## src/rtl/updown_pkg.sv

```systemverilog
// Shared defaults and direction encoding for the up/down modulo-N counter.
package updown_pkg;
    localparam int DEF_WIDTH    = 4;
    localparam int DEF_MODULUS  = 10;
    localparam int DEF_DIGITS   = 2;
    localparam int DEF_SEC1_MAX = 50_000_000;

    typedef enum logic {
        UP   = 1'b0,
        DOWN = 1'b1
    } dir_e;
endpackage

```

## src/rtl/sec_tick_gen.sv

```systemverilog
// Prescaler: free-runs 0..SEC1_MAX-1 while EN, flags the last cycle as TICK.
module sec_tick_gen #(
    parameter int SEC1_MAX = updown_pkg::DEF_SEC1_MAX
) (
    input  logic CLK,
    input  logic RESET,
    input  logic EN,
    input  logic CLR,
    output logic TICK
);
    localparam int CW = (SEC1_MAX > 1) ? $clog2(SEC1_MAX) : 1;
    localparam logic [CW-1:0] LAST = CW'(SEC1_MAX - 1);

    logic [CW-1:0] cnt;

    always_ff @(posedge CLK or negedge RESET) begin
        if (!RESET)
            cnt <= '0;
        else if (CLR)
            cnt <= '0;
        else if (EN)
            cnt <= (cnt == LAST) ? '0 : cnt + 1'b1;
    end

    assign TICK = EN && (cnt == LAST);
endmodule

```

## src/rtl/updown_modn.sv

```systemverilog
// Cascaded up/down modulo-MODULUS counter stepped by a prescaler tick.
// Optional parallel load enabled by defining UPDOWN_LOAD_EN.
module updown_modn
    import updown_pkg::*;
#(
    parameter int WIDTH    = DEF_WIDTH,
    parameter int MODULUS  = DEF_MODULUS,
    parameter int DIGITS   = DEF_DIGITS,
    parameter int SEC1_MAX = DEF_SEC1_MAX
) (
    input  logic                    CLK,
    input  logic                    RESET,
    input  logic                    EN,
    input  logic                    DEC,
`ifdef UPDOWN_LOAD_EN
    input  logic                    LOAD,
    input  logic [DIGITS*WIDTH-1:0] LOAD_VAL,
`endif
    output logic [DIGITS*WIDTH-1:0] COUNT,
    output logic                    TICK,
    output logic                    CARRY
);
    if (MODULUS < 2 || MODULUS > 2**WIDTH || DIGITS < 1 || SEC1_MAX < 1) begin : g_bad_param
        $fatal(1, "updown_modn: illegal parameters");
    end

    localparam logic [WIDTH-1:0] DMAX = WIDTH'(MODULUS - 1);

    dir_e                    dir;
    logic [DIGITS-1:0]       at_end;
    logic [DIGITS:0]         prop;
    logic [DIGITS*WIDTH-1:0] cnt_nxt;
`ifdef UPDOWN_LOAD_EN
    logic [DIGITS*WIDTH-1:0] ld_clamp;
`endif

    assign dir = dir_e'(DEC);

    sec_tick_gen #(.SEC1_MAX(SEC1_MAX)) u_tick (
        .CLK  (CLK),
        .RESET(RESET),
        .EN   (EN),
`ifdef UPDOWN_LOAD_EN
        .CLR  (LOAD),
`else
        .CLR  (1'b0),
`endif
        .TICK (TICK)
    );

    // Ripple the step through digits sitting at their wrap value.
    always_comb begin
        prop[0] = 1'b1;
        for (int i = 0; i < DIGITS; i++)
            prop[i+1] = prop[i] & at_end[i];
    end

    for (genvar d = 0; d < DIGITS; d++) begin : g_digit
        logic [WIDTH-1:0] dig;
        logic [WIDTH-1:0] nxt;

        assign dig = COUNT[d*WIDTH +: WIDTH];

        always_comb begin
            if (dir == DOWN) begin
                at_end[d] = (dig == '0);
                nxt       = at_end[d] ? DMAX : dig - 1'b1;
            end else begin
                at_end[d] = (dig == DMAX);
                nxt       = at_end[d] ? '0 : dig + 1'b1;
            end
        end

        assign cnt_nxt[d*WIDTH +: WIDTH] = prop[d] ? nxt : dig;
`ifdef UPDOWN_LOAD_EN
        assign ld_clamp[d*WIDTH +: WIDTH] =
            (LOAD_VAL[d*WIDTH +: WIDTH] > DMAX) ? DMAX : LOAD_VAL[d*WIDTH +: WIDTH];
`endif
    end

    always_ff @(posedge CLK or negedge RESET) begin
        if (!RESET) begin
            COUNT <= '0;
            CARRY <= 1'b0;
        end else begin
            CARRY <= 1'b0;
`ifdef UPDOWN_LOAD_EN
            if (LOAD)
                COUNT <= ld_clamp;
            else
`endif
            if (TICK) begin
                COUNT <= cnt_nxt;
                CARRY <= prop[DIGITS];
            end
        end
    end
endmodule
```

## config.mk

```make
export PLATFORM = asap7
export DESIGN_NAME = updown_modn
export DESIGN_NICKNAME = d
export VERILOG_FILES = /design/src/rtl/updown_pkg.sv /design/src/rtl/sec_tick_gen.sv /design/src/rtl/updown_modn.sv
export SDC_FILE = /design/constraint.sdc
export NUM_CORES = 1
export LEC_CHECK = 0
export BUFFER_PORTS_ARGS = -buffer_cell BUFx2_ASAP7_75t_R
export CORE_MARGIN = 1
export CORE_UTILIZATION = 40
export CORNER = TC
export CTS_CLUSTER_DIAMETER = 20
export DETAILED_ROUTE_END_ITERATION = 6
export GPL_ROUTABILITY_DRIVEN = 0
export PLACE_DENSITY = 0.67
export SYNTH_ARGS = -nofsm -noshare
export SYNTH_HDL_FRONTEND = slang
export SYNTH_SLANG_ARGS = --single-unit
```

## constraint.sdc

```tcl
# times in ps, capacitances in fF
create_clock -name CLK -period 310 [get_ports CLK]
set_clock_uncertainty 5 [all_clocks]
set_input_delay 62 -clock CLK [delete_from_list [all_inputs] [get_ports CLK]]
set_output_delay 62 -clock CLK [all_outputs]
set_load 3 [all_outputs]
```

* Word-level counts from Yosys, hierarchy flattened
Index checks and enable logic that the tools add are counted.
** Word-level totals
- Register bits :: 35
- Input port bits :: 4
- Output and inout port bits :: 10
- Word-level logic and storage cells :: 27
** Cells by class
- $add $sub $neg :: 5
- Eq/ne operators :: 3
- Muxes and demuxes :: 10
- Bitwise logic cells :: 1
- Reduce and logical (&&, ||, !) cells :: 4
** Operators by type and width (count)
- $add 26x1->26 const B :: 1
- $eq 26x26->1 const B :: 1
- $mux 26 :: 1
- $mux 4 :: 6
- $add 4x1->4 const B :: 2
- $eq 4x4->1 const B :: 2
- $logic_not 4->1 :: 2
- $sub 4x1->4 const B :: 2
- $mux 1 :: 3
- $reduce_and 2->1 :: 1
- $and 1x1->1 :: 1
- $logic_and 1x1->1 :: 1

* Depth between registers and ports, before layout
Gate-level depths: netlist of the first run.
- Word-level depth :: 4
- Mapped depth :: 7
- Gate-level depth less buffers :: 5

* Cells and area by module
Synthesis of the first run repeated with hierarchy kept, for this count alone.
** Unflattened totals
- Cells, all modules :: 211
- Area, all modules :: 31.099 µm²
** By module, submodules not included
- sec_tick_gen :: instances 1, cells an instance 134, area each 20.893 µm², seq. area each 9.856 µm²
- updown_modn :: instances 1, cells an instance 77, area each 10.206 µm², seq. area each 3.412 µm²

* Least setup slack after synthesis of the first run
OpenSTA, ideal clock, no wires.
- Kind :: reg-to-output
- Start :: register u_tick.cnt[0]
- End :: output TICK
- Arrival time :: 284.7 ps
- Data required time :: 243.0 ps
- Slack :: -41.7 ps
- Stages on the path, launching flop included :: 7
- Path buffers :: 2
- Cells stage by stage :: DFFASRHQNx1 OR4x1 OR5x1 OR4x1 BUFx2 BUFx2 INVx1
** On the way
- Longest elaborated chain between the ends :: 2
** Ends and longest elaborated chain
- start, declared :: line sec_tick_gen.sv:14 : logic [CW-1:0] cnt;
- start signal, assigned :: line sec_tick_gen.sv:22 : cnt <= (cnt == LAST) ? '0 : cnt + 1'b1;
- $eq 26x26->1 :: line sec_tick_gen.sv:25 : assign TICK = EN && (cnt == LAST);
- $logic_and 1x1->1 :: line sec_tick_gen.sv:25
- end, declared :: line updown_modn.sv:20 : output logic TICK,
No other way between the ends.

* Final worst setup path of the first run
- Start :: register u_tick.cnt[23]
- End :: output TICK
Same word-level chain as after synthesis.

==> results.yml, run 1 <==
cells_and_area:
  fillerInstances: 396
  utilization_pct: 51.12
  fin_nets: 298
  areaGrowthSynthToFinish_pct: 25.36
  n_antenna_cell: 0
  drive_gt1_share_pct: 40.00
synth:
  synthCells: 212
  synth-seq-cells: 35
  synth_top_cell_by_area: "DFFASRHQNx1"
  syn_area_sq_um: 30.82
  synth_top_area_share_pct: 43.05
  yosys_warnings: 1
  seq_area_frac_synth_pct: 43.05
  yosysMostFrequentCell: "DFFASRHQNx1"
  synth_area_leaders: "DFFASRHQNx1 (43%), XOR2x2 (8.3%), OR4x1 (6.3%)"
  async_reset_ff_share_pct: 100.0
  netlist_top_cells_count: "DFFASRHQNx1 (35), OR3x1 (19), OR4x1 (19)"
  yosysUniqueCellTypes: 26
  syn_area_per_cell_sq_um: 0.1454
  synthFlopType: "DFFASRHQNx1"
critical_path:
  path_max_fanout: 2
  arrival_ps: 282
  r2r-start: "u_tick.cnt[2]$_DFFE_PN0P_"
  crit_chain: "OR4x1, OR4x1, OR4x2, INVx3, BUFx6f"
  endpoint_kind: "output port"
  r2r.worst_path.cells: 7
  slowest_stage: "DFFASRHQNx1"
  path_common_cell: "OR4x1"
  regToRegEndpoint: "u_tick.cnt[23]$_DFFE_PN0P_"
  cp-start-kind: "flip-flop"
  max_stage_delay_ps: 67
  crit_required_ps: 243
  ff2ff_setup_slack_ps: -28
  worstSetupPathType: "flip-flop to output port"
die:
  die_h_um: 10.78
  die_w_um: 10.78
  die-area_sq_um: 116.2
  ios: 14
  start_util_pct: 40.78
  num_rows: 32
  design.core.area_sq_um: 75.58
global_route:
  grt_pass1_wl_um: 889
  grt_max_degree: 36
  globalRouteTotalUtil_pct: 5.993
  grt_pass1_vias: 2051
  grt_overflow: 0
routing:
  viasPerCell: 5.981
  initialDrtViolationCount: 31
  ant_nets: 0
  drc_errors: 0
  routed_wl_um: 512
  wl_m2_um: 206
  drt-pass1-iter-count: 3
  vias: 2147
  post_drt_wl_per_cell_um: 1.426
  wl_m4_um: 24
  wl_m3_um: 269
clocking:
  cts.sinks: 35
  worstSkewPairLatency_ps: 52
  cts_buffers: 5
  path_clk_slew_ps: 34
  h-tree-depth: 2
  cts_root_buf: "BUFx2"
  clockBufferDepth: 2
  cts_tree: "done"
outcome:
  outcome: "finished, violations left"
  violations: "negative setup slack"
sta:
  finalSetupViolations: 18
  slew_headroom_pct: 52.46
  hold_viol: 0
  min_period_ps: 349.1
  worst_pin_slew_ps: 152.1
  max_freq_mhz: 2864
  timing.final.ws_setup_ps: -39.11
  fin_crit_sh_pct: 112.6
  finalMaxSlewViolations: 0
  rsz0062_at_grt: "yes"
  fin_hold_ws_ps: 26.60
run:
  maxCapViolCount: 0
worst_hold_path:
  min-delay-path-class: "input pin to asynchronous set/reset pin"
power:
  powerDensity_nw_per_um2: 9952
  leakage_nw: 28.87
  power.total_mw: 0.3845
  peakVddDrop_uv: 2902
placed_design:
  dpl.hpwl_um: 383.5
  portBuffers: 13
-- layout make-up --
class	count	area, sq um	share of cell area [%]
multi-input cells	144	15.64	40.49
well taps	64	1.866	4.830
clock buffers	7	0.7436	1.925
flip-flops and latches	35	13.27	34.34
inverters	18	0.8165	2.113
tie cells	35	1.531	3.962
clock inverters	1	0.07290	0.1887
repair buffers	55	4.695	12.15
-- cell families (layout without fill, tap and decap cells) --
group                     Yosys count  count (layout)  share of synthesized area [%]
and+or+nand+nor                    92              92                          28.43
DFF                                35              35                          43.05
buffers and inverters              32              81                          6.102
AOI/OAI and AO/OA                  29              29                          10.31
xor gates and xnor gates           23              23                          11.97
other                               1              35                         0.1419
-- critical path: cells and delay by family, from the launching register on --
family | cells | cell delay (ps)
buffers and inverters | 2 | 26
DFF | 1 | 67
and+or+nand+nor | 3 | 135
-- per-layer routing --
metal | up-vias | part of all wire [%] | global-route usage (%)
M1 | 856 | - | -
M7 | - | 0 | 0
M2 | 1211 | 40 | 13.24
M3 | 67 | 53 | 12.46
M6 | 0 | 0 | 0
M5 | 0 | 2.3 | 1.778
M4 | 13 | 4.7 | 1.711
-- power by group --
group	switching, mW	leakage (nW)	internal, mW	total (mW)
Combinational	0.0529	21.8	0.0822	0.135
Sequential	0.0218	6.08	0.140	0.162
Clock	0.0454	0.964	0.0420	0.0873
Total	0.120	28.9	0.264	0.385
-- worst max path at each step --
stage,startpoint,endpoint,slack [ps],cells after the start
4_1_cts,u_tick.cnt[1]$_DFFE_PN0P_,TICK,-42,5
6_report,u_tick.cnt[23]$_DFFE_PN0P_,TICK,-39,5
5_1_grt,u_tick.cnt[1]$_DFFE_PN0P_,TICK,-48,5
3_5_place_dp,u_tick.cnt[2]$_DFFE_PN0P_,u_tick.cnt[14]$_DFFE_PN0P_,-13,6
3_3_place_gp,u_tick.cnt[2]$_DFFE_PN0P_,u_tick.cnt[14]$_DFFE_PN0P_,-8,6
2_1_floorplan,u_tick.cnt[4]$_DFFE_PN0P_,u_tick.cnt[17]$_DFFE_PN0P_,-11,6
-- flip-flops by register name, summed over array words and instances (netlist names) --
signal,count
u_tick.cnt,26
COUNT,8
CARRY,1
-- cells in the final DEF (no fill, tap or decap) --
cell	synthesis	final
XOR2x2	16	16
BUFx6f	1	1
INVx1	18	17
OA211x2	3	3
INVx3	0	2
OR3x1	19	19
AND3x2	1	1
AOI21x1	2	2
OR4x2	0	1
XNOR2x2	7	7
NOR2x1	6	6
TIEHIx1	1	35
BUFx3	0	42
OAI22x1	2	2
NAND2x1	11	11
BUFx2	13	17
BUFx10	0	1
DFFASRHQNx1	35	35
OA21x2	6	6
OR4x1	19	18
AND2x4	1	1
AO21x1	7	7
AND3x1	6	6
BUFx8	0	1
AO221x1	1	1
OR5x1	7	7
NAND3x1	2	2
OAI21x1	8	8
AND4x1	1	1
AND2x2	12	12
OR2x2	7	7
-- timing repair --
action                     in CTS  in global routing
gates resized for setup         4                  0
setup endpoints to repair      16                 21
hold buffers                    0                  0
setup buffers                   9                  0
gates cloned                    0                  0
pin swaps                      29                  8
-- through the flow --
| step | worst slack, ps | std cells | setup TNS [ps] | instance area (sq um) |
|---|---|---|---|---|
| final | -39.11 | 359 | -313.3 | 38.64 |
| after floorplan | -10.98 | 246 | -29.35 | 32.50 |
| after CTS | -41.96 | 359 | -334.3 | 38.64 |
| after global routing | -48.28 | 359 | -448.9 | 38.64 |
| after global placement | -7.943 | 343 | -29.96 | 37.03 |
| after detailed placement | -13.02 | 343 | -56.67 | 37.03 |
Note: power is estimated with default switching activity, not from simulation.
==> run 2: changes to the inputs <==
--- a/config.mk
+++ b/config.mk
@@ -5,6 +5,7 @@
 export SDC_FILE = /design/constraint.sdc
 export NUM_CORES = 1
 export LEC_CHECK = 0
+export ABC_AREA = 1
 export BUFFER_PORTS_ARGS = -buffer_cell BUFx2_ASAP7_75t_R
 export CORE_MARGIN = 1
 export CORE_UTILIZATION = 40
@@ -12,7 +13,7 @@
 export CTS_CLUSTER_DIAMETER = 20
 export DETAILED_ROUTE_END_ITERATION = 6
 export GPL_ROUTABILITY_DRIVEN = 0
-export PLACE_DENSITY = 0.67
+export PLACE_DENSITY = 0.66
 export SYNTH_ARGS = -nofsm -noshare
 export SYNTH_HDL_FRONTEND = slang
 export SYNTH_SLANG_ARGS = --single-unit
==> run 2 against run 1 <==
The flow now finishes without violations. Non-clock buffer count is 6 lower. Total power fell by 3.5%. Sequential cell count stayed put. Count of clock-buffer cells in the layout is 1 higher. Combinational power up 6%. Final area increased by 21%. Largest power group unchanged.
==> results.yml, run 2 <==
sta:
  finalMaxSlewViolations: 0
  max_freq_mhz: 3281
  hold_viol: 0
  finalSetupViolations: 0
  rsz0062_at_grt: "yes"
  timing.final.ws_setup_ps: 5.180
  slew_headroom_pct: 48.98
  worst_pin_slew_ps: 163.3
  min_period_ps: 304.8
  fin_crit_sh_pct: 98.33
  fin_hold_ws_ps: 22.54
critical_path:
  endpoint_kind: "output port"
  worstSetupPathType: "flip-flop to output port"
  regToRegEndpoint: "u_tick.cnt[24]$_DFFE_PN0P_"
  ff2ff_setup_slack_ps: 33
  path_max_fanout: 2
  r2r.worst_path.cells: 8
  crit_start: "u_tick.cnt[20]$_DFFE_PN0P_"
  arrival_ps: 238
  setup.worst_path.end: "TICK"
  crit_required_ps: 243
  r2r-start: "u_tick.cnt[3]$_DFFE_PN0P_"
  cp-start-kind: "flip-flop"
synth:
  yosys_warnings: 1
  synthCells: 291
  yosysMostFrequentCell: "NOR2x1"
  syn_area_sq_um: 38.90
  synth_area_leaders: "DFFASRHQNx1 (34%), NOR2x1 (11%), NAND2x1 (8.3%)"
  async_reset_ff_share_pct: 100.0
  netlist_top_cells_count: "NOR2x1 (48), NAND2x1 (37), DFFASRHQNx1 (35)"
  synth_top_cell_by_area: "DFFASRHQNx1"
  synth_top_area_share_pct: 34.11
  yosysUniqueCellTypes: 33
  synth-seq-cells: 35
  syn_area_per_cell_sq_um: 0.1337
  seq_area_frac_synth_pct: 34.11
  synthFlopType: "DFFASRHQNx1"
power:
  share_comb_of_total_power_pct: 38.6
  p_clk_share_pct: 21.7
  leakage_nw: 40.51
  power.total_mw: 0.3711
  p_sw_mw: 0.1347
  powerDensity_nw_per_um2: 7948
  intPower_mw: 0.2364
  peakVddDrop_uv: 2798
  switching_share_pct: 36.29
  p_seq_share_pct: 39.8
die:
  start_util_pct: 40.72
  ios: 14
  die_w_um: 11.86
  design.core.area_sq_um: 95.53
  die_h_um: 11.86
  num_rows: 36
  die-area_sq_um: 140.7
global_route:
  grt_overflow: 0
  grt_pass1_wl_um: 1161
  globalRouteTotalUtil_pct: 6.396
  grt_pass1_vias: 2474
  grt_max_degree: 36
run:
  maxCapViolCount: 0
clocking:
  ctsHoldBuffers: 0
  cts_root_buf: "BUFx2"
  cts_buffers: 5
  worstSkewPairLatency_ps: 53
  clockBufferDepth: 2
  cts_tree: "done"
  path_clk_slew_ps: 34
  cts.sinks: 35
  h-tree-depth: 2
placed_design:
  portBuffers: 13
  dpl.hpwl_um: 512.1
  dpl_worst_slack_ps: 27.48
routing:
  ant_nets: 0
  wl_m3_um: 343
  initialDrtViolationCount: 39
  drc_errors: 0
  post_drt_wl_per_cell_um: 1.488
  drt-pass1-iter-count: 4
  routed_wl_um: 668
  viasPerCell: 5.733
  wl_m4_um: 38
  vias: 2574
  wl_m2_um: 279
cells_and_area:
  largest_registers: "u_tick.cnt x26, COUNT x8, CARRY x1"
  n_antenna_cell: 0
  final_common_cell: "NOR2x1"
  largest_reg_flops: 26
  layout_common_cells: "NOR2x1 (48), NAND2x1 (36), BUFx3 (36)"
  areaGrowthSynthToFinish_pct: 20.05
  drive_gt1_share_pct: 34.48
  fin_nets: 380
  top_register: "u_tick.cnt"
outcome:
  outcome: "completed"
worst_hold_path:
  min-delay-path-class: "input pin to asynchronous set/reset pin"
run 2: timing repair:
| action | CTS | global route |
|---|---|---|
| setup buffers | 17 | 4 |
| setup endpoints to repair | 1 | 1 |
| pin swaps | 5 | 7 |
| resized for setup | 2 | 2 |
run 2: worst min path at each step:
| stage | end | slack, ps | depth (start not counted) |
|---|---|---|---|
| detailed placement | COUNT[4]$_DFFE_PN0P_ | 67 | 1 |
| CTS | COUNT[2]$_DFFE_PN0P_ | 29 | 1 |
| global route | COUNT[2]$_DFFE_PN0P_ | 25 | 1 |
| global placement | COUNT[4]$_DFFE_PN0P_ | 68 | 1 |
| finish | COUNT[2]$_DFFE_PN0P_ | 23 | 1 |
| floorplan | CARRY$_DFF_PN0_ | 36 | 0 |
run 2: area by class of cell:
class,instances,area (sq um)
multi-input cells,213,23.02
fillers,511,48.83
repair buffers,49,4.170
tie cells,35,1.531
clock buffers,8,0.7144
flip-flops and latches,35,13.27
well taps,72,2.100
inverters,37,1.895
run 2: kinds of logic after synthesis:
group | synth area share (%)
and+or+nand+nor | 42.43
buffers and inverters | 6.747
AOI/OAI and AO/OA | 10.34
DFF | 34.11
xor gates and xnor gates | 6.259
other | 0.1124
run 2: worst max-delay path: stages, from the launching register on:
cell	delay, ps
DFFASRHQNx1	69
NOR2x1	22
NAND2x2	20
INVx3	13
NAND3x2	18
NOR3x2	19
BUFx6f	22
run 2: routing by layer:
metal / up-vias / track usage, % / share of wire [%]
M7: - / 0 / 0
M6: 0 / 0 / 0
M5: 0 / 1.084 / 1.0
M4: 6 / 1.483 / 5.7
M3: 94 / 13.52 / 51
M2: 1432 / 14.94 / 42
M1: 1042 / - / -
run 2: power groups by stage:
stage	clock network [mW]	logic [mW]	registers, mW
after floorplan	0	0.102	0.156
after global placement	0	0.115	0.156
after detailed placement	0	0.115	0.156
after CTS	0.0822	0.134	0.148
after global routing	0.0854	0.150	0.149
final	0.0804	0.143	0.148
run 2: per-stage QoR:
step	TNS (ps)	util (%)	std cells	cell area (sq um)
after floorplan	0	-	325	40.39
after global placement	0	46.06	420	44.00
after detailed placement	0	46.06	420	44.00
after CTS	0	48.44	445	46.28
after global routing	-5.792	48.89	449	46.70
final	0	48.89	449	46.70
==> run 3: changes to the inputs <==
--- a/config.mk
+++ b/config.mk
@@ -13,7 +13,7 @@
 export CTS_CLUSTER_DIAMETER = 20
 export DETAILED_ROUTE_END_ITERATION = 6
 export GPL_ROUTABILITY_DRIVEN = 0
-export PLACE_DENSITY = 0.66
+export PLACE_DENSITY = 0.64
 export SYNTH_ARGS = -nofsm -noshare
 export SYNTH_HDL_FRONTEND = slang
 export SYNTH_SLANG_ARGS = --single-unit
==> constraint.sdc (replaced) <==
# times in ps, capacitances in fF
create_clock -name CLK -period 290 [get_ports CLK]
set_clock_uncertainty 5 [all_clocks]
set_input_delay 58 -clock CLK [delete_from_list [all_inputs] [get_ports CLK]]
set_output_delay 58 -clock CLK [all_outputs]
set_load 3 [all_outputs]
==> run 3 against run 2 <==
Total power increased by 6.5%. Via count fell by 1.0%. Critical path type unchanged. Sequential power rose by 6%. Largest cell class unchanged. The flow now finishes with violations (negative setup slack). Register-to-register slack got worse by 26 ps. Sequential share of layout area decreased by 0.16 points. Utilization increased by 0.27 points. Sequential cell count unchanged.
==> results.yml, run 3 (synthesis gave the netlist of run 2 again) <==
sta:
  hold_viol: 0
  min_period_ps: 300.6
  max_freq_mhz: 3326
  slew_headroom_pct: 51.87
  finalSetupViolations: 1
  finalMaxSlewViolations: 0
  fin_hold_ws_ps: 23.58
  rsz0062_at_grt: "yes"
  worst_pin_slew_ps: 154.0
  fin_crit_sh_pct: 103.7
  timing.final.ws_setup_ps: -10.63
die:
  ios: 14
  design.core.area_sq_um: 95.53
  die-area_sq_um: 140.7
  num_rows: 36
  die_w_um: 11.86
  die_h_um: 11.86
  start_util_pct: 40.72
cells_and_area:
  final_cells: 449
  largest_reg_flops: 26
  areaGrowthSynthToFinish_pct: 20.73
  fin_area_sq_um: 46.96
  utilization_pct: 49.16
  fin_nets: 381
  top_register: "u_tick.cnt"
  fillerInstances: 518
  drive_gt1_share_pct: 34.48
  final_common_cell: "NOR2x1"
  layout_common_cells: "NOR2x1 (48), NAND2x1 (36), DFFASRHQNx1 (35), TIEHIx1 (35), BUFx3 (35)"
  largest_registers: "u_tick.cnt x26, COUNT x8, CARRY x1"
  n_antenna_cell: 0
critical_path:
  cp_num_buf_inv: 2
  arrival_ps: 238
  worstSetupPathType: "flip-flop to output port"
  path_max_fanout: 2
  slowest_stage: "DFFASRHQNx1"
  path_delay_family: "simple AND/OR/NAND/NOR gates"
  max_stage_delay_ps: 69
  crit_required_ps: 227
  crit_chain: "INVx2, NOR2x1, AND2x2, NAND2x2, NOR3x2, BUFx6f"
  endpoint_kind: "output port"
  ff2ff_setup_slack_ps: 7
  cp-start-kind: "flip-flop"
placed_design:
  portBuffers: 13
  dpl.hpwl_um: 526.5
  place_area_sq_um: 44.70
  place_inst: 428
clocking:
  ctsHoldBuffers: 0
  clockBufferDepth: 2
  cts_root_buf: "BUFx2"
  path_clk_slew_ps: 33
  worstSkewPairLatency_ps: 53
  h-tree-depth: 2
  cts_buffers: 5
  cts_tree: "done"
  cts.sinks: 35
global_route:
  grtUsagem3_pct: 13.69
  busiest_layer: "M2"
  grt_max_degree: 36
  grt_pass1_vias: 2443
  grt_use_m2_pct: 14.69
  globalRouteTotalUtil_pct: 6.413
  grt_util_m4_pct: 1.599
  grt_overflow: 0
  grt_pass1_wl_um: 1144
routing:
  ant_nets: 0
  routed_wl_um: 675
  drc_errors: 0
  drt-pass1-iter-count: 3
  post_drt_wl_per_cell_um: 1.503
  vias: 2547
  initialDrtViolationCount: 27
  viasPerCell: 5.673
power:
  leakage_nw: 41.38
  peakVddDrop_uv: 2572
  power.total_mw: 0.3953
  powerDensity_nw_per_um2: 8417
outcome:
  outcome: "finished, violations left"
  violations: "negative setup slack"
run:
  maxCapViolCount: 0
worst_hold_path:
  min-delay-path-class: "input pin to asynchronous set/reset pin"
[run 3: changes by cell type in the layout (fill, tap and decap cells not counted)]
| cell | delta |
|---|---|
| BUFx6f | +1 |
| AND2x2 | -1 |
| AND2x4 | +1 |
| BUFx4f | +1 |
| BUFx8 | +1 |
| BUFx3 | -1 |
| BUFx2 | -2 |
[run 3: where the power goes]
group          leakage, nW  internal [mW]  switching, mW
Clock                0.887         0.0435         0.0481
Combinational         34.3         0.0699         0.0770
Sequential            6.22          0.139         0.0178
Total                 41.4          0.252          0.143
[run 3: through the flow]
| step | setup TNS, ps | setup slack [ps] |
|---|---|---|
| final | -10.63 | -10.63 |
| after CTS | -15.43 | -15.43 |
| after global placement | 0 | 13.31 |
| after detailed placement | 0 | 9.467 |
| after global routing | -26.59 | -21.75 |
| after floorplan | 0 | 23.88 |
[run 3: what timing repair did]
| action | CTS | global route |
|---|---|---|
| setup endpoints to repair | 1 | 1 |
| resized for setup | 4 | 4 |
| setup buffers | 11 | 3 |
| pin swaps | 6 | 6 |
[run 3: layout make-up]
type	count	area, sq um	share of cell area (%)
Tie cell	35	1.531	3.260
Multi-Input combinational cell	213	23.08	49.15
Inverter	37	1.895	4.036
Clock buffer	7	0.7436	1.583
Sequential cell	35	13.27	28.25
Timing Repair Buffer	50	4.345	9.252
Tap cell	72	2.100	4.471
[run 3: metal layers]
layer  share of wire (%)  up-vias  wire, um
M4                   7.4        8        50
M1                     -     1042         -
M2                    40     1402       268
M7                     0        -         0
M6                     0        0         0
M3                    52       95       348
M5                   1.2        0         8
[run 3: final timing paths]
kind / start / endpoint / cells after the start
worst max-delay path: u_tick.cnt[18]$_DFFE_PN0P_ / TICK / 6
worst min register to register: COUNT[4]$_DFFE_PN0P_ / COUNT[4]$_DFFE_PN0P_ / 1
min in group CLK: DEC / COUNT[7]$_DFFE_PN0P_ / 5
max in group asynchronous: RESET / u_tick.cnt[13]$_DFFE_PN0P_ / 1
worst max register to register: u_tick.cnt[18]$_DFFE_PN0P_ / COUNT[6]$_DFFE_PN0P_ / 10
worst min-delay path: RESET / u_tick.cnt[23]$_DFFE_PN0P_ / 1
